This design was run with modified .lib files in place of the original ASAP7 PDK's. Gate delays, capacitances and power were changed (see the excerpt below), so these are not the results of the original ASAP7. The PDK's .lef, .gds and wire RC files are unchanged.

--- src/rtl/audio_pkg.sv ---
// Shared sample, frame and FSM state types for the stereo capture path.
package audio_pkg;

    localparam int unsigned SampleW = 16;

    typedef logic [SampleW-1:0] sample_t;

    typedef struct packed {
        sample_t left;
        sample_t right;
    } stereo_t;

    typedef enum logic [1:0] {
        IDLE,
        ALIGN,
        RUN
    } pair_state_e;

endpackage

--- src/rtl/sample_fifo.sv ---
// Synchronous show-ahead sample FIFO with flush and occupancy output.
module sample_fifo #(
    parameter int unsigned DW    = 16,
    parameter int unsigned DEPTH = 8
) (
    input  logic                     clk_i,
    input  logic                     rst_ni,
    input  logic                     flush_i,
    input  logic                     push_i,
    input  logic [DW-1:0]            push_data_i,
    input  logic                     pop_i,
    output logic [DW-1:0]            head_o,
    output logic                     full_o,
    output logic                     empty_o,
    output logic [$clog2(DEPTH):0]   level_o
);

    localparam int unsigned AW = $clog2(DEPTH);
    localparam logic [AW:0] PtrInc = {{AW{1'b0}}, 1'b1};

    logic [DW-1:0] mem [DEPTH];
    logic [AW:0]   wptr_q;
    logic [AW:0]   rptr_q;
    logic          push_ok;
    logic          pop_ok;

    always_comb begin
        empty_o = (wptr_q == rptr_q);
        // Same index with differing wrap bits means the write side lapped the read side.
        full_o  = (wptr_q[AW] != rptr_q[AW]) && (wptr_q[AW-1:0] == rptr_q[AW-1:0]);
        level_o = wptr_q - rptr_q;
        head_o  = mem[rptr_q[AW-1:0]];
        push_ok = push_i && !full_o;
        pop_ok  = pop_i && !empty_o;
    end

    always_ff @(posedge clk_i or negedge rst_ni) begin
        if (!rst_ni) begin
            wptr_q <= '0;
            rptr_q <= '0;
        end else if (flush_i) begin
            wptr_q <= '0;
            rptr_q <= '0;
        end else begin
            if (push_ok) wptr_q <= wptr_q + PtrInc;
            if (pop_ok)  rptr_q <= rptr_q + PtrInc;
        end
    end

    always_ff @(posedge clk_i) begin
        if (push_ok && !flush_i) mem[wptr_q[AW-1:0]] <= push_data_i;
    end

endmodule

--- src/rtl/stereo_frame_pairer.sv ---
// Pairs independent left/right ADC sample streams into {left,right} frames.
// Define STEREO_FRAME_PAIRER_DROP_EN to drop on overflow instead of backpressuring.
module stereo_frame_pairer
    import audio_pkg::*;
#(
    parameter int unsigned DW    = 16,
    parameter int unsigned DEPTH = 8
) (
    input  logic                   i_clk,
    input  logic                   i_rst_n,
    input  logic                   i_capture,
    input  logic [DW-1:0]          i_left_data,
    input  logic                   i_left_valid,
    output logic                   o_left_ready,
    input  logic [DW-1:0]          i_right_data,
    input  logic                   i_right_valid,
    output logic                   o_right_ready,
    output logic [2*DW-1:0]        o_frame_data,
    output logic                   o_frame_valid,
    input  logic                   i_frame_ready,
    output logic [$clog2(DEPTH):0] o_left_level,
    output logic [$clog2(DEPTH):0] o_right_level,
`ifdef STEREO_FRAME_PAIRER_DROP_EN
    output logic [15:0]            o_drop_cnt,
`endif
    output logic                   o_desync
);

    pair_state_e   state_q;
    logic          in_run;
    logic          in_align;
    logic          slip;
    logic          flush;
    logic          push_l;
    logic          push_r;
    logic          pop;
    logic          full_l;
    logic          full_r;
    logic          empty_l;
    logic          empty_r;
    logic [DW-1:0] head_l;
    logic [DW-1:0] head_r;

    always_comb begin
        in_run        = (state_q == RUN);
        in_align      = (state_q == ALIGN);
        slip          = in_run && ((full_l && empty_r) || (full_r && empty_l));
        flush         = (state_q == IDLE) || !i_capture || slip;
        o_frame_valid = in_run && !empty_l && !empty_r;
        pop           = o_frame_valid && i_frame_ready;
        o_frame_data  = o_frame_valid ? {head_l, head_r} : '0;
        o_desync      = slip;
`ifdef STEREO_FRAME_PAIRER_DROP_EN
        o_left_ready  = 1'b1;
        o_right_ready = 1'b1;
`else
        o_left_ready  = in_run ? !full_l : 1'b1;
        o_right_ready = in_run ? !full_r : 1'b1;
`endif
        // Readies derive only from registered FIFO state, never from i_frame_ready.
        push_l        = i_left_valid && !full_l && (in_run || in_align);
        push_r        = i_right_valid && !full_r && in_run;
    end

    always_ff @(posedge i_clk or negedge i_rst_n) begin
        if (!i_rst_n) begin
            state_q <= IDLE;
        end else if (!i_capture) begin
            state_q <= IDLE;
        end else begin
            case (state_q)
                IDLE:    state_q <= ALIGN;
                ALIGN:   if (i_left_valid) state_q <= RUN;
                RUN:     if (slip) state_q <= ALIGN;
                default: state_q <= IDLE;
            endcase
        end
    end

`ifdef STEREO_FRAME_PAIRER_DROP_EN
    logic [1:0] drops;

    always_comb begin
        drops = {1'b0, in_run && i_left_valid && full_l}
              + {1'b0, in_run && i_right_valid && full_r};
    end

    always_ff @(posedge i_clk or negedge i_rst_n) begin
        if (!i_rst_n) begin
            o_drop_cnt <= '0;
        end else if (drops != 2'd0) begin
            if ({1'b0, o_drop_cnt} + {15'd0, drops} > 17'h0FFFF) o_drop_cnt <= 16'hFFFF;
            else o_drop_cnt <= o_drop_cnt + {14'd0, drops};
        end
    end
`endif

    sample_fifo #(
        .DW    (DW),
        .DEPTH (DEPTH)
    ) u_left_fifo (
        .clk_i       (i_clk),
        .rst_ni      (i_rst_n),
        .flush_i     (flush),
        .push_i      (push_l),
        .push_data_i (i_left_data),
        .pop_i       (pop),
        .head_o      (head_l),
        .full_o      (full_l),
        .empty_o     (empty_l),
        .level_o     (o_left_level)
    );

    sample_fifo #(
        .DW    (DW),
        .DEPTH (DEPTH)
    ) u_right_fifo (
        .clk_i       (i_clk),
        .rst_ni      (i_rst_n),
        .flush_i     (flush),
        .push_i      (push_r),
        .push_data_i (i_right_data),
        .pop_i       (pop),
        .head_o      (head_r),
        .full_o      (full_r),
        .empty_o     (empty_r),
        .level_o     (o_right_level)
    );

endmodule

--- config.mk ---
export PLATFORM = asap7
export DESIGN_NAME = stereo_frame_pairer
export DESIGN_NICKNAME = d
export VERILOG_FILES = /design/src/rtl/audio_pkg.sv /design/src/rtl/sample_fifo.sv /design/src/rtl/stereo_frame_pairer.sv
export SDC_FILE = /design/constraint.sdc
export NUM_CORES = 1
export LEC_CHECK = 0
export BUFFER_PORTS_ARGS = -buffer_cell BUFx2_ASAP7_75t_R
export CORE_ASPECT_RATIO = 0.8
export CORE_MARGIN = 1
export CORE_UTILIZATION = 46
export CORNER = WC
export DETAILED_ROUTE_END_ITERATION = 6
export HOLD_SLACK_MARGIN = 5.0
export SLEW_MARGIN = 40
export SYNTH_ARGS = -nofsm -noshare
export SYNTH_HDL_FRONTEND = slang
export SYNTH_SLANG_ARGS = --single-unit
export WC_NLDM_LIB_FILES = /design/modified/asap7sc7p5t_AO_RVT_SS_nldm_211120.lib /design/modified/asap7sc7p5t_INVBUF_RVT_SS_nldm_220122.lib /design/modified/asap7sc7p5t_OA_RVT_SS_nldm_211120.lib /design/modified/asap7sc7p5t_SIMPLE_RVT_SS_nldm_211120.lib /design/modified/asap7sc7p5t_SEQ_RVT_SS_nldm_220123.lib
--- constraint.sdc ---
# times in ps, capacitances in fF
create_clock -name i_clk -period 820 [get_ports i_clk]
set_input_delay 0 -clock i_clk [delete_from_list [all_inputs] [get_ports i_clk]]
set_output_delay 0 -clock i_clk [all_outputs]
set_load 3 [all_outputs]
--- asap7_excerpts/config.mk ---
# Some lines of asap7/config.mk
# The design's config.mk overrides what is set with ?=.
export DONT_USE_CELLS          = *x1p*_ASAP7* *xp*_ASAP7*
export DONT_USE_CELLS          += SDF* ICG*
export MIN_ROUTING_LAYER       ?= M2
export MIN_CLK_ROUTING_LAYER   ?= M4
export MAX_ROUTING_LAYER       ?= M7
--- asap7_excerpts/tech.lef ---
# Some lines of asap7/lef/asap7_tech_1x_201209.lef
LAYER M1
  TYPE ROUTING ;
  DIRECTION VERTICAL ;
  PITCH 0.036 ;
  WIDTH 0.018 ;
END M1
LAYER M2
  TYPE ROUTING ;
  DIRECTION HORIZONTAL ;
  WIDTH 0.018 ;
  PITCH 0.045 0.036 ;
END M2
LAYER M3
  TYPE ROUTING ;
  DIRECTION VERTICAL ;
  PITCH 0.036 ;
  WIDTH 0.018 ;
END M3
LAYER M4
  TYPE ROUTING ;
  DIRECTION HORIZONTAL ;
  PITCH 0.048 ;
  WIDTH 0.024 ;
END M4
LAYER M5
  TYPE ROUTING ;
  DIRECTION VERTICAL ;
  PITCH 0.048 ;
  WIDTH 0.024 ;
END M5
LAYER M6
  TYPE ROUTING ;
  DIRECTION HORIZONTAL ;
  PITCH 0.064 ;
  WIDTH 0.032 ;
END M6
LAYER M7
  TYPE ROUTING ;
  DIRECTION VERTICAL ;
  PITCH 0.064 ;
  WIDTH 0.032 ;
  TYPE ROUTING ;
  DIRECTION VERTICAL ;
END M7
# Some lines of asap7/lef/asap7sc7p5t_28_R_1x_220121a.lef
SITE asap7sc7p5t
  CLASS CORE ;
  SIZE 0.054 BY 0.270 ;
END asap7sc7p5t
--- asap7_excerpts/setRC.tcl ---
# Some lines of asap7/setRC.tcl
# kohm/um and fF/um, for estimates until the routed wires are extracted.
set_layer_rc -layer M2 -resistance 4.62311E-02 -capacitance 1.84542E-01
set_layer_rc -layer M3 -resistance 3.63251E-02 -capacitance 1.53955E-01
set_layer_rc -layer M4 -resistance 2.03083E-02 -capacitance 1.89434E-01
set_layer_rc -layer M5 -resistance 1.93005E-02 -capacitance 1.71593E-01
set_layer_rc -layer M6 -resistance 1.18619E-02 -capacitance 1.76146E-01
set_layer_rc -layer M7 -resistance 1.25311E-02 -capacitance 1.47030E-01
set_wire_rc -signal -resistance 3.23151E-02 -capacitance 1.73323E-01
set_wire_rc -clock -resistance 5.13971E-02 -capacitance 1.44549E-01
--- asap7_excerpts/modified/cells.lib ---
/* modified .lib (not the original values) */
/* Excerpt of the modified library that the flow read. It holds, for a selection of cell families,
   the type with the most total area after synthesis of the first run. It also covers part of the
   worst setup path after layout of the first run. Delay tables are given for some arcs of that
   path, cut to the rows and columns near its slews and loads. Where several tables fit an arc's
   edges, the slowest sets its delay; tables that set no delay on this path are left out. Further
   tables are examples, with their first few index points only. All files have the units and
   conditions of the first. Other cells, attributes and tables are omitted. */
/* /design/modified/asap7sc7p5t_AO_RVT_SS_nldm_211120.lib (modified) */
library (asap7sc7p5t_AO_RVT_SS_nldm_211120) {
  delay_model : table_lookup;
  capacitive_load_unit (1,ff);
  leakage_power_unit : "1pW";
  time_unit : "1ps";
  voltage_unit : "1V";
  nom_voltage : 0.63;
  lu_table_template (delay_template_7x7_x1) {
    variable_1 : input_net_transition;
    variable_2 : total_output_net_capacitance;
  }
  power_lut_template (power_template_7x7_x1) {
    variable_1 : input_transition_time;
    variable_2 : total_output_net_capacitance;
  }
  cell (AO21x1_ASAP7_75t_R) {
    area : 0.08748;
    leakage_power () {
      value : 909.475;
    }
    pin (Y) {
      direction : output;
      function : "(A1 * A2) + (B)";
      timing () {
        related_pin : "B";
        timing_sense : positive_unate;
        timing_type : combinational;
        when : "(!A1 * A2)";
        cell_rise (delay_template_7x7_x1) {
          index_1 ("5, 10");
          index_2 ("0.72, 1.44");
          values ( \
            "11.596, 14.5174", \
            "12.6741, 15.5814" \
          );
        }
      }
      internal_power () {
        related_pin : "B";
        when : "(!A1 * !A2)";
        rise_power (power_template_7x7_x1) {
          index_1 ("5, 10");
          index_2 ("0.72, 1.44");
          values ( \
            "0.0602742, 0.0622515", \
            "0.0585283, 0.060582" \
          );
        }
      }
    }
    pin (A1) {
      direction : input;
      capacitance : 0.483636;
    }
    pin (A2) {
      direction : input;
      capacitance : 0.496557;
    }
    pin (B) {
      direction : input;
      capacitance : 0.497393;
    }
  }
}
/* /design/modified/asap7sc7p5t_INVBUF_RVT_SS_nldm_220122.lib (modified) */
library (asap7sc7p5t_INVBUF_RVT_SS_nldm_211120) {
  lu_table_template (delay_template_7x7_x1) {
    variable_1 : input_net_transition;
    variable_2 : total_output_net_capacitance;
  }
  cell (BUFx2_ASAP7_75t_R) {
    area : 0.0729;
    leakage_power () {
      value : 1810.46;
    }
    pin (Y) {
      direction : output;
      function : "A";
      timing () {
        related_pin : "A";
        timing_sense : positive_unate;
        timing_type : combinational;
        cell_rise (delay_template_7x7_x1) {
          index_1 ("10, 20, 40, 80");
          index_2 ("1.44, 2.88");
          values ( \
            "20.7803, 24.9842", \
            "23.6186, 27.7846", \
            "28.9946, 33.1768", \
            "37.0459, 41.3458" \
          );
        }
      }
    }
    pin (A) {
      direction : input;
      capacitance : 0.47611;
    }
  }
  cell (INVx1_ASAP7_75t_R) {
    area : 0.04374;
    leakage_power () {
      value : 685.943;
    }
    pin (Y) {
      direction : output;
      function : "!A";
      timing () {
        related_pin : "A";
        timing_sense : negative_unate;
        timing_type : combinational;
        cell_rise (delay_template_7x7_x1) {
          index_1 ("5, 10");
          index_2 ("0.72, 1.44, 2.88");
          values ( \
            "5.7629, 8.48151, 13.8496", \
            "6.78919, 9.52656, 14.9008" \
          );
        }
      }
    }
    pin (A) {
      direction : input;
      capacitance : 0.798697;
    }
  }
}
/* /design/modified/asap7sc7p5t_OA_RVT_SS_nldm_211120.lib (modified) */
library (asap7sc7p5t_OA_RVT_SS_nldm_211120) {
  lu_table_template (delay_template_7x7_x1) {
    variable_1 : input_net_transition;
    variable_2 : total_output_net_capacitance;
  }
  cell (OA211x2_ASAP7_75t_R) {
    area : 0.11664;
    leakage_power () {
      value : 2379.4;
    }
    pin (Y) {
      direction : output;
      function : "(A1 * B * C) + (A2 * B * C)";
    }
    pin (A1) {
      direction : input;
      capacitance : 0.633525;
    }
    pin (A2) {
      direction : input;
      capacitance : 0.673964;
    }
    pin (B) {
      direction : input;
      capacitance : 0.510919;
    }
    pin (C) {
      direction : input;
      capacitance : 0.525218;
    }
  }
  cell (OA31x2_ASAP7_75t_R) {
    area : 0.2187;
    pin (Y) {
      direction : output;
      function : "(A1 * B1) + (A2 * B1) + (A3 * B1)";
      timing () {
        related_pin : "A1";
        timing_sense : positive_unate;
        timing_type : combinational;
        cell_rise (delay_template_7x7_x1) {
          index_1 ("20, 40");
          index_2 ("1.44, 2.88");
          values ( \
            "44.0823, 50.4466", \
            "51.0581, 57.365" \
          );
        }
      }
    }
    pin (A1) {
      direction : input;
      capacitance : 1.14961;
    }
    pin (A2) {
      direction : input;
      capacitance : 1.15557;
    }
    pin (A3) {
      direction : input;
      capacitance : 1.40573;
    }
    pin (B1) {
      direction : input;
      capacitance : 0.652621;
    }
  }
}
/* /design/modified/asap7sc7p5t_SIMPLE_RVT_SS_nldm_211120.lib (modified) */
library (asap7sc7p5t_SIMPLE_RVT_SS_nldm_211120) {
  lu_table_template (delay_template_7x7_x1) {
    variable_1 : input_net_transition;
    variable_2 : total_output_net_capacitance;
  }
  power_lut_template (power_template_7x7_x1) {
    variable_1 : input_transition_time;
    variable_2 : total_output_net_capacitance;
  }
  cell (AND3x1_ASAP7_75t_R) {
    area : 0.08748;
    leakage_power () {
      value : 1161.01;
    }
    pin (Y) {
      direction : output;
      function : "(A * B * C)";
      timing () {
        related_pin : "B";
        timing_sense : positive_unate;
        timing_type : combinational;
        cell_rise (delay_template_7x7_x1) {
          index_1 ("80, 160, 320");
          index_2 ("0.72, 1.44, 2.88");
          values ( \
            "52.2094, 58.6033, 69.6021", \
            "64.1821, 70.8064, 81.9964", \
            "81.6902, 88.9075, 100.656" \
          );
        }
      }
      internal_power () {
        related_pin : "C";
        rise_power (power_template_7x7_x1) {
          index_1 ("5, 10");
          index_2 ("0.72, 1.44, 2.88");
          values ( \
            "0.0508857, 0.0527767, 0.054721", \
            "0.0496713, 0.0515203, 0.0534626" \
          );
        }
      }
    }
    pin (A) {
      direction : input;
      capacitance : 0.773622;
    }
    pin (B) {
      direction : input;
      capacitance : 0.720698;
    }
    pin (C) {
      direction : input;
      capacitance : 0.719584;
    }
  }
  cell (FAx1_ASAP7_75t_R) {
    area : 0.20412;
    leakage_power () {
      value : 1609.48;
    }
    pin (CON) {
      direction : output;
      function : "(!A * !B) + (!A * !CI) + (!B * !CI)";
      timing () {
        related_pin : "A";
        timing_sense : negative_unate;
        timing_type : combinational;
        cell_rise (delay_template_7x7_x1) {
          index_1 ("5, 10, 20");
          index_2 ("0.72, 1.44");
          values ( \
            "17.1242, 22.6024", \
            "18.1245, 23.6195", \
            "19.8914, 25.4059" \
          );
        }
      }
    }
    pin (SN) {
      direction : output;
      function : "(A * B * !CI) + (A * !B * CI) + (!A * B * CI) + (!A * !B * !CI)";
    }
    pin (A) {
      direction : input;
      capacitance : 1.63098;
    }
    pin (B) {
      direction : input;
      capacitance : 1.78458;
    }
    pin (CI) {
      direction : input;
      capacitance : 1.35422;
    }
  }
  cell (NAND2x1_ASAP7_75t_R) {
    area : 0.08748;
    leakage_power () {
      value : 530.348;
    }
    pin (Y) {
      direction : output;
      function : "(!A) + (!B)";
      timing () {
        related_pin : "A";
        timing_sense : negative_unate;
        timing_type : combinational;
        cell_rise (delay_template_7x7_x1) {
          index_1 ("5, 10, 20");
          index_2 ("0.72, 1.44");
          values ( \
            "9.05772, 11.9298", \
            "10.0526, 12.9494", \
            "12.1933, 15.0725" \
          );
        }
      }
    }
    pin (A) {
      direction : input;
      capacitance : 1.04514;
    }
    pin (B) {
      direction : input;
      capacitance : 1.04462;
    }
  }
  cell (NOR2x1_ASAP7_75t_R) {
    area : 0.08748;
    leakage_power () {
      value : 1149.65;
    }
    pin (Y) {
      direction : output;
      function : "(!A * !B)";
      timing () {
        related_pin : "A";
        timing_sense : negative_unate;
        timing_type : combinational;
        cell_rise (delay_template_7x7_x1) {
          index_1 ("5, 10");
          index_2 ("0.72, 1.44, 2.88");
          values ( \
            "8.64571, 11.5288, 17.232", \
            "9.65762, 12.5621, 18.2887" \
          );
        }
      }
    }
    pin (A) {
      direction : input;
      capacitance : 0.930803;
    }
    pin (B) {
      direction : input;
      capacitance : 0.946097;
    }
  }
  cell (OR3x1_ASAP7_75t_R) {
    area : 0.08748;
    leakage_power () {
      value : 1009.46;
    }
    pin (Y) {
      direction : output;
      function : "(A) + (B) + (C)";
    }
    pin (A) {
      direction : input;
      capacitance : 0.631556;
    }
    pin (B) {
      direction : input;
      capacitance : 0.587538;
    }
    pin (C) {
      direction : input;
      capacitance : 0.588138;
    }
  }
  cell (OR5x1_ASAP7_75t_R) {
    area : 0.11664;
    pin (Y) {
      direction : output;
      function : "(A) + (B) + (C) + (D) + (E)";
      timing () {
        related_pin : "C";
        timing_sense : positive_unate;
        timing_type : combinational;
        cell_rise (delay_template_7x7_x1) {
          index_1 ("20, 40");
          index_2 ("1.44, 2.88, 5.76, 11.52");
          values ( \
            "24.3068, 30.6713, 43.0086, 67.3702", \
            "28.9044, 35.2501, 47.5953, 72.0251" \
          );
        }
      }
    }
    pin (A) {
      direction : input;
      capacitance : 0.555517;
    }
    pin (B) {
      direction : input;
      capacitance : 0.49995;
    }
    pin (C) {
      direction : input;
      capacitance : 0.498173;
    }
    pin (D) {
      direction : input;
      capacitance : 0.499645;
    }
    pin (E) {
      direction : input;
      capacitance : 0.54242;
    }
  }
  cell (TIEHIx1_ASAP7_75t_R) {
    area : 0.04374;
    leakage_power () {
      value : 0.552975;
    }
    pin (H) {
      direction : output;
      function : "1";
    }
  }
  cell (XNOR2x2_ASAP7_75t_R) {
    area : 0.16038;
    leakage_power () {
      value : 1803.98;
    }
    pin (Y) {
      direction : output;
      function : "(A * B) + (!A * !B)";
    }
    pin (A) {
      direction : input;
      capacitance : 1.19991;
    }
    pin (B) {
      direction : input;
      capacitance : 1.14219;
    }
  }
  cell (XOR2x2_ASAP7_75t_R) {
    area : 0.16038;
    pin (Y) {
      direction : output;
      function : "(A * !B) + (!A * B)";
      timing () {
        related_pin : "A";
        timing_sense : negative_unate;
        timing_type : combinational;
        when : "B";
        cell_rise (delay_template_7x7_x1) {
          index_1 ("5, 10, 20");
          index_2 ("1.44, 2.88");
          values ( \
            "31.3899, 35.3504", \
            "32.4637, 36.3841", \
            "34.6581, 38.6142" \
          );
        }
      }
    }
    pin (A) {
      direction : input;
      capacitance : 1.12685;
    }
    pin (B) {
      direction : input;
      capacitance : 1.19854;
    }
  }
}
/* /design/modified/asap7sc7p5t_SEQ_RVT_SS_nldm_220123.lib (modified) */
library (asap7sc7p5t_SEQ_RVT_SS_nldm_220123) {
  lu_table_template (delay_template_7x7) {
    variable_1 : input_net_transition;
    variable_2 : total_output_net_capacitance;
  }
  power_lut_template (passive_power_template_7x1) {
    variable_1 : input_transition_time;
  }
  cell (DFFASRHQNx1_ASAP7_75t_R) {
    area : 0.37908;
    pin (QN) {
      direction : output;
      function : "IQN";
      timing () {
        related_pin : "CLK";
        timing_sense : non_unate;
        timing_type : rising_edge;
        cell_fall (delay_template_7x7) {
          index_1 ("5, 10, 20, 40");
          index_2 ("2.88, 5.76, 11.52");
          values ( \
            "108.05, 129.422, 163.394", \
            "109.98, 131.337, 165.348", \
            "113.81, 135.177, 169.166", \
            "121.001, 142.353, 176.379" \
          );
        }
      }
    }
    pin (CLK) {
      direction : input;
      capacitance : 0.425302;
    }
    pin (D) {
      direction : input;
      capacitance : 0.517255;
    }
    pin (RESETN) {
      direction : input;
      capacitance : 0.689944;
    }
    pin (SETN) {
      direction : input;
      capacitance : 1.00588;
    }
    ff (IQN,IQNN) {
      clear : "!SETN";
      clocked_on : "CLK";
      next_state : "!D";
      preset : "!RESETN";
    }
  }
  cell (DFFHQNx1_ASAP7_75t_R) {
    area : 0.2916;
    leakage_power () {
      value : 1637.08;
    }
    pin (QN) {
      direction : output;
      function : "IQN";
    }
    pin (CLK) {
      direction : input;
      capacitance : 0.437705;
      internal_power () {
        when : "(!D * !QN)";
        fall_power (passive_power_template_7x1) {
          index_1 ("5, 10");
          values ( \
            "0.306885, 0.305455" \
          );
        }
      }
    }
    pin (D) {
      direction : input;
      capacitance : 0.514231;
    }
    ff (IQN,IQNN) {
      clocked_on : "CLK";
      next_state : "!D";
    }
  }
}
The following results are with the modified .lib, not the original.
==> Use of the excerpt's cells after synthesis of the first run <==
{ "synth_cell_usage": {"columns": ["lib_cell", "n", "total_area_um2"], "rows": [
  ["DFFHQNx1", 256, 74.650],
  ["AO21x1", 270, 23.620],
  ["AND3x1", 191, 16.709],
  ["OA211x2", 130, 15.163],
  ["NAND2x1", 128, 11.197],
  ["BUFx2", 129, 9.404],
  ["INVx1", 211, 9.229],
  ["DFFASRHQNx1", 18, 6.823],
  ["OR3x1", 51, 4.461],
  ["XNOR2x2", 12, 1.925],
  ["NOR2x1", 19, 1.662],
  ["XOR2x2", 8, 1.283],
  ["FAx1", 4, 0.816],
  ["OA31x2", 1, 0.219],
  ["OR5x1", 1, 0.117],
  ["TIEHIx1", 1, 0.044],
  ["other types (22)", 217, 25.821],
  ["all cells", 1647, 203.143]
]} }

==> Slew, load and delay along the final worst setup path of the first run <==
Extracted parasitics: loads include the wires, and delays are computed at the effective capacitance, not at the whole load.
{ "layout_path_start": {"kind": "register to register", "launch_clk_at_ps": 90.2} }
{ "layout_arcs": {"columns": ["lib_cell", "arc", "edges", "input_wire_delay_ps", "input_slew_ps", "fanout", "output_load_fF", "cell_delay_ps"], "rows": [
  ["DFFASRHQNx1", "CLK to QN", "rise to fall", 0.0, 16.7, 4, 4.15, 121.7],
  ["BUFx3", "A to Y", "fall to fall", 0.5, 77.8, 5, 4.65, 42.7],
  ["BUFx3", "A to Y", "fall to fall", 0.6, 20.7, 3, 4.08, 28.4],
  ["XOR2x2", "A to Y", "fall to rise", 0.2, 17.2, 4, 2.77, 37.6],
  ["OR5x1", "C to Y", "rise to rise", 0.1, 21.0, 3, 2.94, 30.9],
  ["OA31x2", "A1 to Y", "rise to rise", 0.5, 33.2, 2, 1.69, 49.7],
  ["BUFx6f", "A to Y", "rise to rise", 0.1, 23.0, 32, 29.35, 37.1],
  ["BUFx3", "A to Y", "rise to rise", 17.4, 84.4, 45, 40.29, 89.4],
  ["AND3x1", "B to Y", "rise to rise", 23.5, 185.6, 1, 0.64, 66.2],
  ["BUFx2", "A to Y", "rise to rise", 0.1, 24.1, 1, 0.61, 22.3],
  ["AO21x1", "B to Y", "rise to rise", 0.0, 8.8, 1, 0.63, 12.0]
]} }
{ "layout_path_end": {"t_arrival_ps": 671.5, "required_time_ps": 890.0, "path_slack_ps": 218.5} }

The following results are with the modified .lib, not the original.
==> results of run 1 <==
==> layer usage <==
| metal | track usage | routed length, um | vias up |
|---|---|---|---|
| M1 | - | - | 5843 |
| M2 | 0.297 | 2150 | 8523 |
| M3 | 0.196 | 2120 | 960 |
| M4 | 0.0218 | 507 | 83 |
| M5 | 0.0155 | 101 | 0 |
| M6 | 0 | 0 | 0 |
| M7 | 0 | 0 | - |
==> registers in the layout, summed over array words and instances, names as in the netlist <==
register,count
u_left_fifo.mem,128
u_right_fifo.mem,128
u_left_fifo.rptr_q,4
u_left_fifo.wptr_q,4
u_right_fifo.rptr_q,4
u_right_fifo.wptr_q,4
state_q,2
==> power by group <==
group / internal (W) / leakage (nW) / total, W / switching (W)
Sequential: 0.000226 / 391 / 0.000236 / 0.00000957
Clock: 0.000102 / 122 / 0.000211 / 0.000109
Combinational: 0.0000323 / 1800 / 0.0000712 / 0.0000371
Total: 0.000360 / 2310 / 0.000518 / 0.000155
==> layout by cell type (no fill, tap or decap), types with 2 or more instances in the layout <==
cell,instances
BUFx4f,3
AND4x1,22
AND3x2,3
AND3x4,3
OR3x1,51
BUFx16f,18
OR2x2,3
OR4x2,2
NAND2x1,128
AND3x1,191
OA21x2,2
INVx2,6
AND2x2,16
XNOR2x2,12
DFFASRHQNx1,18
NOR2x1,19
AO21x1,270
BUFx12f,3
TIEHIx1,18
AND5x2,8
NAND3x1,3
BUFx8,3
BUFx6f,10
XOR2x2,8
AND2x4,5
BUFx2,246
OR4x1,2
AO21x2,25
AOI21x1,81
DFFHQNx1,256
BUFx3,28
INVx1,210
OA211x2,130
FAx1,4
==> worst paths after layout <==
kind,end,slack [ps]
max,u_right_fifo.mem[5][9],219
min,u_right_fifo.rptr_q[1],12
max reg2reg,u_right_fifo.mem[5][9],219
min reg2reg,u_left_fifo.mem[0][12],80
max in group asynchronous,u_right_fifo.rptr_q[2],768
min in group asynchronous,u_right_fifo.wptr_q[0],14
==> cell type report <==
class	count	area, um2
multi-input cells	995	98.9
repair buffers	288	23.5
flip-flops and latches	274	81.5
tie cells	18	0.787
inverters	211	9.24
fillers	2363	213
clock inverters	6	0.365
clock buffers	23	5.77
well taps	138	4.02
==> worst register-to-register path, delay by kind of cell (launching register included) <==
family | cells | stage delay (ps)
AO/OA/AOI/OAI | 2 | 62
XOR/XNOR | 1 | 38
flip-flops | 1 | 122
AND/OR/NAND/NOR | 2 | 121
buffers and inverters | 5 | 239
==> per-stage QoR <==
stage / power (W) / cells / setup slack [ps] / utilization
after floorplan: 0.000298 / 1664 / 382 / -
after global placement: 0.000303 / 1742 / 260 / 0.465
after detailed placement: 0.000304 / 1749 / 261 / 0.467
after CTS: 0.000520 / 1941 / 219 / 0.509
after global routing: 0.000533 / 1953 / 212 / 0.513
final: 0.000518 / 1953 / 219 / 0.513
==> logic make-up after synthesis <==
| group | share of synthesized area |
|---|---|
| other | 0.000215 |
| adders and majority gates | 0.00402 |
| AOI/OAI and AO/OA | 0.253 |
| xor gates and xnor gates | 0.0167 |
| DFF | 0.401 |
| and+or+nand+nor | 0.213 |
| buffers and inverters | 0.112 |
==> results by group, run 1 <==
Run status
  • Outcome: completed

Routing
  • DRT iter0 DRCs: 398
  • Wire per inst: ~2.5 um
  • Final WL: 4870 um
  • DR vias: 15.4k
  • # DRC: 0
  • Via density: 7.89
  • Post-route ant nets: 0
  • Pre-Repair DR Iteration Count: 4

Synth
  • Main flop type after synthesis: DFFHQNx1
  • Synth Cell Area: slightly above 200 um2
  • Area contributors post-synth: DFFHQNx1 37%, AO21x1 12%, AND3x1 8.2%
  • Register area share after synthesis: 0.401
  • Syn Area/Cell: 0.123 um2
  • Post-synth ARST share: 0.0657
  • Commonest cells in the netlist: 270 x AO21x1, 256 x DFFHQNx1, 211 x INVx1
  • Most numerous cell in the Yosys netlist: AO21x1
  • Top-area cell type share of the netlist area: 0.367
  • Largest area contributor in the netlist: DFFHQNx1
  • Synth cell types: 38
  • Syn Inst Count: 1647
  • Ys Warns: 1
  • Seq cells post-synth: roughly 270

Clock network
  • Root Buffer: BUFx8
  • CTS sink count: ~270
  • Cts hold-fix bufs: 163
  • Maximum clock insertion buffer count: 3
  • Cts repair resizes: 0
  • Number of setup buffers added after CTS: 0
  • TritonCTS Buffers: 17
  • Htree depth: 1
  • Clock latency on the worst-skew pair: 93 ps
  • Reg clk slew, reported paths: 17 ps
  • CTS tree: done

Placed design
  • Area after DPL: 204 um2
  • Count of input and output buffers: 81
  • Post-DP HPWL: between 2000 and 3000 um
  • Placer's final routability congestion estimate: 0.547

Global routing
  • Gr usage total: 0.108
  • Grt ovf: 0
  • Vias in the first global route: 13.4k
  • Largest net degree at the start of global routing: 92
  • First-pass GRT wire length: 7350 um

Timing
  • Tcrit/Tclk final: 0.734
  • Slew HR: 0.393
  • Final Max Slew Viols: 0
  • Min cycle time layout: roughly 600 ps
  • Setup_tns: 0 ps
  • RSZ-0062 raised after global routing: false
  • Hold_ws: 12.3 ps
  • Fmax: ~1700 MHz
  • Setup Skew: 10.2 ps
  • Slew of the pin with the lowest slew margin: slightly below 200 ps
  • Final Hold Fails: 0
  • Final setup viols: 0

Floorplan
  • Cell row count: 69
  • Initial Util: 0.465
  • Die Y: 20.8 um
  • I/O pin total: 82
  • Die Wd: 25.5 um
  • CORE AREA: 437 um2
  • Die area: 530 um2

Critical path
  • R2r worst-path depth: 10
  • Crit-path max cell delay: 122 ps
  • CP Depth: 10
  • Startpoint types: flip-flop
  • Slowest cell on crit path: DFFASRHQNx1
  • Cell mode on critical path: BUFx3
  • Delay-heaviest family, CP: buffers and inverters
  • Crit path launch: u_left_fifo.wptr_q[0]
  • CP Buf/Inv Count: 5
  • CP Class: flip-flop to flip-flop
  • Critical path endpoint category: flip-flop
  • Worst path arrival time: 672 ps
  • Max FO, Critical Path: 45
  • WP data required: 890 ps
  • Crit Reg-Reg Startpoint: u_left_fifo.wptr_q[0]
  • Critical path, cell by cell: BUFx3 > BUFx3 > XOR2x2 > OR5x1 > OA31x2 > BUFx6f > BUFx3 > AND3x1 > BUFx2 > AO21x1

Finish
  • Post-route cell area: approximately 220 um2
  • Layout cell share with drive strength beyond 1: 0.296
  • Syn-to-layout area delta: 10.3%
  • Diode count: 0
  • Layout Nets: about 1.8k

Flow run
  • Max-cap violations: 0

Hold path
  • Worst hold start: i_frame_ready
  • Cell count of the worst hold path: 5
  • Min-Delay Path Class: input pin to flip-flop

Pwr
  • Leakage: approximately 2300 nW
  • Max VDD drop: 1.46 mV
  • Pwr dens: 2310 mW/mm2
(Power assumes the default switching activity.)
==> run 2: changes to the inputs <==
- ABC_AREA: default -> 1
- clock period: 820 -> 570 ps (I/O delays scaled with it)
The following results are with the modified .lib, not the original.
==> results by group, run 2 <==
Global routing
  • Largest net degree at the start of global routing: 52
  • Vias in the first global route: approximately 15k
  • Gr usage total: 0.112
  • First-pass GRT wire length: between 8000 and 9000 um
  • GR Util M4: 0.0253
  • Most used routing layer: M2
  • Grt ovf: 0
  • GR Layer Usage M2: 0.293
  • GRT M3 Usage: 0.216

Floorplan
  • Initial Util: 0.465
  • Die Wd: about 27 um
  • I/O pin total: 82
  • Cell row count: 74
  • Die area: 602 um2
  • Die Y: 22.1 um
  • CORE AREA: roughly 500 um2

Synth
  • Syn Area/Cell: between 0.1 and 0.15 um2
  • Syn Inst Count: 1843
  • Synth Cell Area: around 230 um2
  • Register area share after synthesis: 0.349
  • Largest area contributor in the netlist: DFFHQNx1
  • Area contributors post-synth: DFFHQNx1 32%, AOI21x1 20%, NOR3x1 11%
  • Top-area cell type share of the netlist area: 0.320
  • Main flop type after synthesis: DFFHQNx1
  • Post-synth ARST share: 0.0657
  • Synth cell types: 29
  • Seq cells post-synth: 274
  • Commonest cells in the netlist: 406 x AOI21x1, 332 x INVx1, 256 x DFFHQNx1
  • Ys Warns: 1
  • Most numerous cell in the Yosys netlist: AOI21x1

Pwr
  • Leakage: 2530 nW
  • Comb power frac: 0.321
  • Sw frac: 0.394
  • Max VDD drop: 1.82 mV
  • Clock network power share: 0.304
  • Pwr dens: 3970 mW/mm2
  • Cell Int Power: 0.000634 W
  • Psw: 0.000414 W
  • Seq pwr share: 0.375

Clock network
  • Root Buffer: BUFx8
  • Clock latency on the worst-skew pair: 96 ps
  • Htree depth: 1
  • CTS tree: done
  • Cts repair resizes: 0
  • Number of setup buffers added after CTS: 0
  • CTS sink count: between 200 and 300
  • TritonCTS Buffers: 18
  • Reg clk slew, reported paths: 20 ps
  • Maximum clock insertion buffer count: 3
  • Cts hold-fix bufs: 218

Timing
  • Hold_ws: 10.3 ps
  • Setup_tns: 0 ps
  • Slew of the pin with the lowest slew margin: approximately 190 ps
  • Slew HR: 0.401
  • Tcrit/Tclk final: 0.938
  • RSZ-0062 raised after global routing: false
  • Fmax: 1870 MHz
  • Final setup viols: 0
  • Setup Skew: 9.08 ps
  • Final Hold Fails: 0
  • Final Max Slew Viols: 0
  • Min cycle time layout: 534 ps

Run status
  • Outcome: completed

Critical path
  • WP data required: about 570 ps
  • Worst path arrival time: 534 ps
  • CP Class: flip-flop to output pin
  • Startpoint types: flip-flop
  • Max FO, Critical Path: 37
  • Critical path endpoint category: output pin

Routing
  • DR vias: 16.6k
  • Wire per inst: 2.45 um
  • Via density: ~7.3
  • Final WL: between 5000 and 6000 um
  • Pre-Repair DR Iteration Count: 4
  • # DRC: 0
  • Post-route ant nets: 0
  • DRT iter0 DRCs: 151

Finish
  • Fill cell count: 2669
  • Most frequent cells in the layout: 406 x AOI21x1, 322 x INVx1, 303 x BUFx2
  • Layout cell share with drive strength beyond 1: 0.253
  • Syn-to-layout area delta: 13.3%
  • Layout Nets: between 2k and 2.5k
  • Most common cell after layout, fill and taps aside: AOI21x1
  • Diode count: 0

Placed design
  • Count of input and output buffers: 81
  • Placer's final routability congestion estimate: 0.561
  • Post-DP HPWL: 3640 um

Hold path
  • Min-Delay Path Class: input pin to flip-flop

Flow run
  • Max-cap violations: 0
-- run 2: cells by family (layout without fill, tap and decap cells) --
kind of cell,count (synthesis),count (layout),synth area share
flip-flops,274,274,0.349
other,1,18,0.000188
AND/OR/NAND/NOR,418,418,0.209
AO/OA/AOI/OAI,640,640,0.311
buffers and inverters,489,733,0.115
adder cells (fa/ha/maj),4,4,0.00350
XOR/XNOR,17,17,0.0117
-- run 2: area by class of cell --
type                       count  area, um2  share of cell area
multi-input combinational   1079        125               0.472
sequential                   274       81.5               0.308
timing repair buffer         368       30.0               0.113
inverter                     334       14.8              0.0560
clock buffer                  27       6.21              0.0235
tap                          186       5.42              0.0205
clock inverter                 4      0.787             0.00298
tie                           18      0.787             0.00298
-- run 2: power groups by stage --
stage,Combinational (W),Clock (W),Sequential [W]
6_report,0.000337,0.000320,0.000394
3_3_place_gp,0.000310,0,0.000402
3_5_place_dp,0.000315,0,0.000402
4_1_cts,0.000337,0.000323,0.000394
2_1_floorplan,0.000283,0,0.000398
5_1_grt,0.000355,0.000337,0.000396
-- run 2: critical path, cell delays in order (launching register included) --
cell and delay (ps):
DFFASRHQNx1 101, BUFx3 64, INVx1 23, NOR2x1 24, BUFx6f 31, BUFx6f 24
BUFx6f 25, AO22x1 26, OA21x2 36, OA21x2 41, BUFx2 31
-- run 2: final timing paths --
check	from	endpoint	slack, ps	depth (start not counted)
max reg2reg	u_right_fifo.rptr_q[3]	u_right_fifo.mem[1][0]	81	11
min in group asynchronous	i_rst_n	state_q[1]	13	7
min	i_right_data[11]	u_right_fifo.mem[1][11]	10	7
max in group asynchronous	i_rst_n	u_left_fifo.rptr_q[3]	519	7
max	u_right_fifo.rptr_q[0]	o_frame_data[12]	36	10
min reg2reg	u_right_fifo.mem[6][4]	u_right_fifo.mem[6][4]	75	3
-- run 2: routing by layer --
layer | wire [um] | share of wire
M7 | 0 | 0
M6 | 0 | 0
M5 | 88 | 0.016
M4 | 553 | 0.098
M3 | 2560 | 0.45
M2 | 2420 | 0.43
-- run 2: stage by stage --
step                setup WS (ps)  cell area [um2]  utilization  cells  total power, W
floorplan                     161              234            -   1860        0.000681
global placement              120              238        0.474   2018        0.000712
detailed placement            111              240        0.479   2035        0.000717
CTS                          33.7              263        0.525   2284         0.00105
global route                 14.7              264        0.527   2290         0.00109
finish                       35.6              264        0.527   2290         0.00105
==> run 3: changes to the inputs <==
--- a/config.mk
+++ b/config.mk
@@ -6,5 +6,4 @@
 export NUM_CORES = 1
 export LEC_CHECK = 0
-export ABC_AREA = 1
 export BUFFER_PORTS_ARGS = -buffer_cell BUFx2_ASAP7_75t_R
 export CORE_ASPECT_RATIO = 0.8
==> constraint.sdc (replaced) <==
# times in ps, capacitances in fF
create_clock -name i_clk -period 570 [get_ports i_clk]
set_input_delay 85.5 -clock i_clk [delete_from_list [all_inputs] [get_ports i_clk]]
set_output_delay 85.5 -clock i_clk [all_outputs]
set_load 3 [all_outputs]
The following results are with the modified .lib, not the original.
==> results by group, run 3 (same netlist as run 1, synthesis figures left out) <==
Run status
  • Outcome: completed

Routing
  • WL M3: around 2100 um
  • DRT iter0 DRCs: 356
  • DR vias: 14.9k
  • Via density: 8.16
  • Final WL: slightly below 5000 um
  • Wire per inst: 2.70 um
  • # DRC: 0
  • Pre-Repair DR Iteration Count: 4
  • M4 wire len: between 500 and 600 um
  • M2 wire length: 2210 um
  • Post-route ant nets: 0

Pwr
  • Comb power frac: 0.128
  • Max VDD drop: around 1.5 mV
  • Psw: 0.000227 W
  • Cell Int Power: 0.000523 W
  • Sw frac: 0.302
  • Seq pwr share: 0.450
  • Leakage: approximately 2200 nW
  • Pwr dens: 3480 mW/mm2
  • Clock network power share: 0.423

Placed design
  • Pre-CTS WS: 64.9 ps
  • Placer's final routability congestion estimate: 0.543
  • Placed cells: 1769
  • Count of input and output buffers: a little over 80
  • Post-DP HPWL: just over 3000 um

Floorplan
  • Cell row count: 69
  • I/O pin total: 82
  • Initial Util: 0.465
  • Die Y: 20.8 um
  • Die area: 530 um2
  • Die Wd: approximately 25 um
  • CORE AREA: 437 um2

Clock network
  • Htree depth: 1
  • Reg clk slew, reported paths: 18 ps
  • Maximum clock insertion buffer count: 3
  • CTS tree: done
  • CTS sink count: 274
  • TritonCTS Buffers: 18
  • Root Buffer: BUFx8
  • Clock latency on the worst-skew pair: 96 ps

Timing
  • Fmax: 1760 MHz
  • Tcrit/Tclk final: 0.997
  • Slew of the pin with the lowest slew margin: 180 ps
  • Slew HR: 0.436
  • Final Hold Fails: 0
  • Setup ws final: between 1.5 and 2 ps
  • Min cycle time layout: 568 ps
  • Setup Skew: between 9 and 10 ps
  • Final Max Slew Viols: 0
  • Final setup viols: 0

Critical path
  • Critical path endpoint category: output pin
  • WP data required: 485 ps
  • Worst path arrival time: 483 ps
  • Max FO, Critical Path: 48
  • CP Class: flip-flop to output pin
  • Startpoint types: flip-flop

Finish
  • Fill cell count: 2262
  • Multi-input logic area: between 90 and 100 um2
  • Diode count: 0
  • Most common cell after layout, fill and taps aside: AO21x1
  • Syn-to-layout area delta: 6.35%
  • Non-filler instance count after layout: 1825
  • Most frequent cells in the layout: 270 x AO21x1, 256 x DFFHQNx1, 211 x INVx1
  • Layout Nets: 1718
  • Seq. cell area: 81.5 um2
  • Layout cell share with drive strength beyond 1: 0.243

Flow run
  • Max-cap violations: 0

Global routing
  • Gr usage total: 0.108
  • Vias in the first global route: 12.7k
  • Largest net degree at the start of global routing: 49
  • First-pass GRT wire length: 7260 um
  • Grt ovf: 0

Hold path
  • Min-Delay Path Class: input pin to flip-flop
==> run 3: power by group through the flow <==
stage | Combinational [W] | Clock, W | Sequential (W)
global placement | 0.0000934 | 0 | 0.000347
floorplan | 0.0000825 | 0 | 0.000346
global route | 0.000101 | 0.000333 | 0.000339
CTS | 0.0000951 | 0.000320 | 0.000339
finish | 0.0000959 | 0.000318 | 0.000338
detailed placement | 0.0000932 | 0 | 0.000347
==> run 3: timing repair <==
action / in CTS / in global routing
cloned: 0 / 2
setup endpoints to repair: 33 / 34
resized for setup: 2 / 42
hold buffers: 1 / 0
setup buffers: 12 / 10
pin swaps: 0 / 32
hold endpoints to repair: 18 / 0
==> run 3: worst paths after layout <==
check	end	slack, ps	from	cells after the start
max	o_frame_data[5]	2	u_right_fifo.rptr_q[1]	8
min	state_q[0]	12	i_left_valid	3
max reg2reg	u_left_fifo.mem[0][10]	82	u_left_fifo.wptr_q[3]	7
min reg2reg	u_right_fifo.mem[2][9]	80	u_right_fifo.mem[2][9]	2
max in group asynchronous	u_right_fifo.rptr_q[3]	521	i_rst_n	2
min in group asynchronous	u_right_fifo.wptr_q[2]	13	i_rst_n	2
==> run 3: final cells by class <==
type                            instances  area share
Clock buffer                           26      0.0290
Clock inverter                          5     0.00162
Inverter                              211      0.0427
Multi-Input combinational cell        995       0.458
Sequential cell                       274       0.377
Tap cell                              138      0.0186
Tie cell                               18     0.00364
Timing Repair Buffer                  158      0.0690
==> run 3: stage by stage <==
step / instance area (um2) / hold WS [ps] / power, W / TNS, ps / util
floorplan: 204 / 56.1 / 0.000428 / 0 / -
global placement: 206 / 79.7 / 0.000440 / 0 / 0.472
detailed placement: 206 / 79.6 / 0.000440 / 0 / 0.472
CTS: 214 / 10.1 / 0.000754 / 0 / 0.489
global route: 216 / 6.71 / 0.000773 / -4.53 / 0.495
finish: 216 / 12.3 / 0.000752 / 0 / 0.495
==> run 3: worst max-delay path, cell delays in order, from the launching register on <==
cell and delay (ps):
DFFASRHQNx1 87, BUFx3 29, BUFx3 24, BUFx10 32
BUFx16f 36, OA211x2 59, OR3x1 38, AND3x1 32
BUFx2 29
==> run 3: per-layer routing <==
metal	up-vias	part of all wire	track usage
M1	5584	-	-
M2	8244	0.45	0.302
M3	964	0.42	0.186
M4	91	0.11	0.0301
M5	0	0.016	0.0126
M6	0	0	0
M7	-	0	0
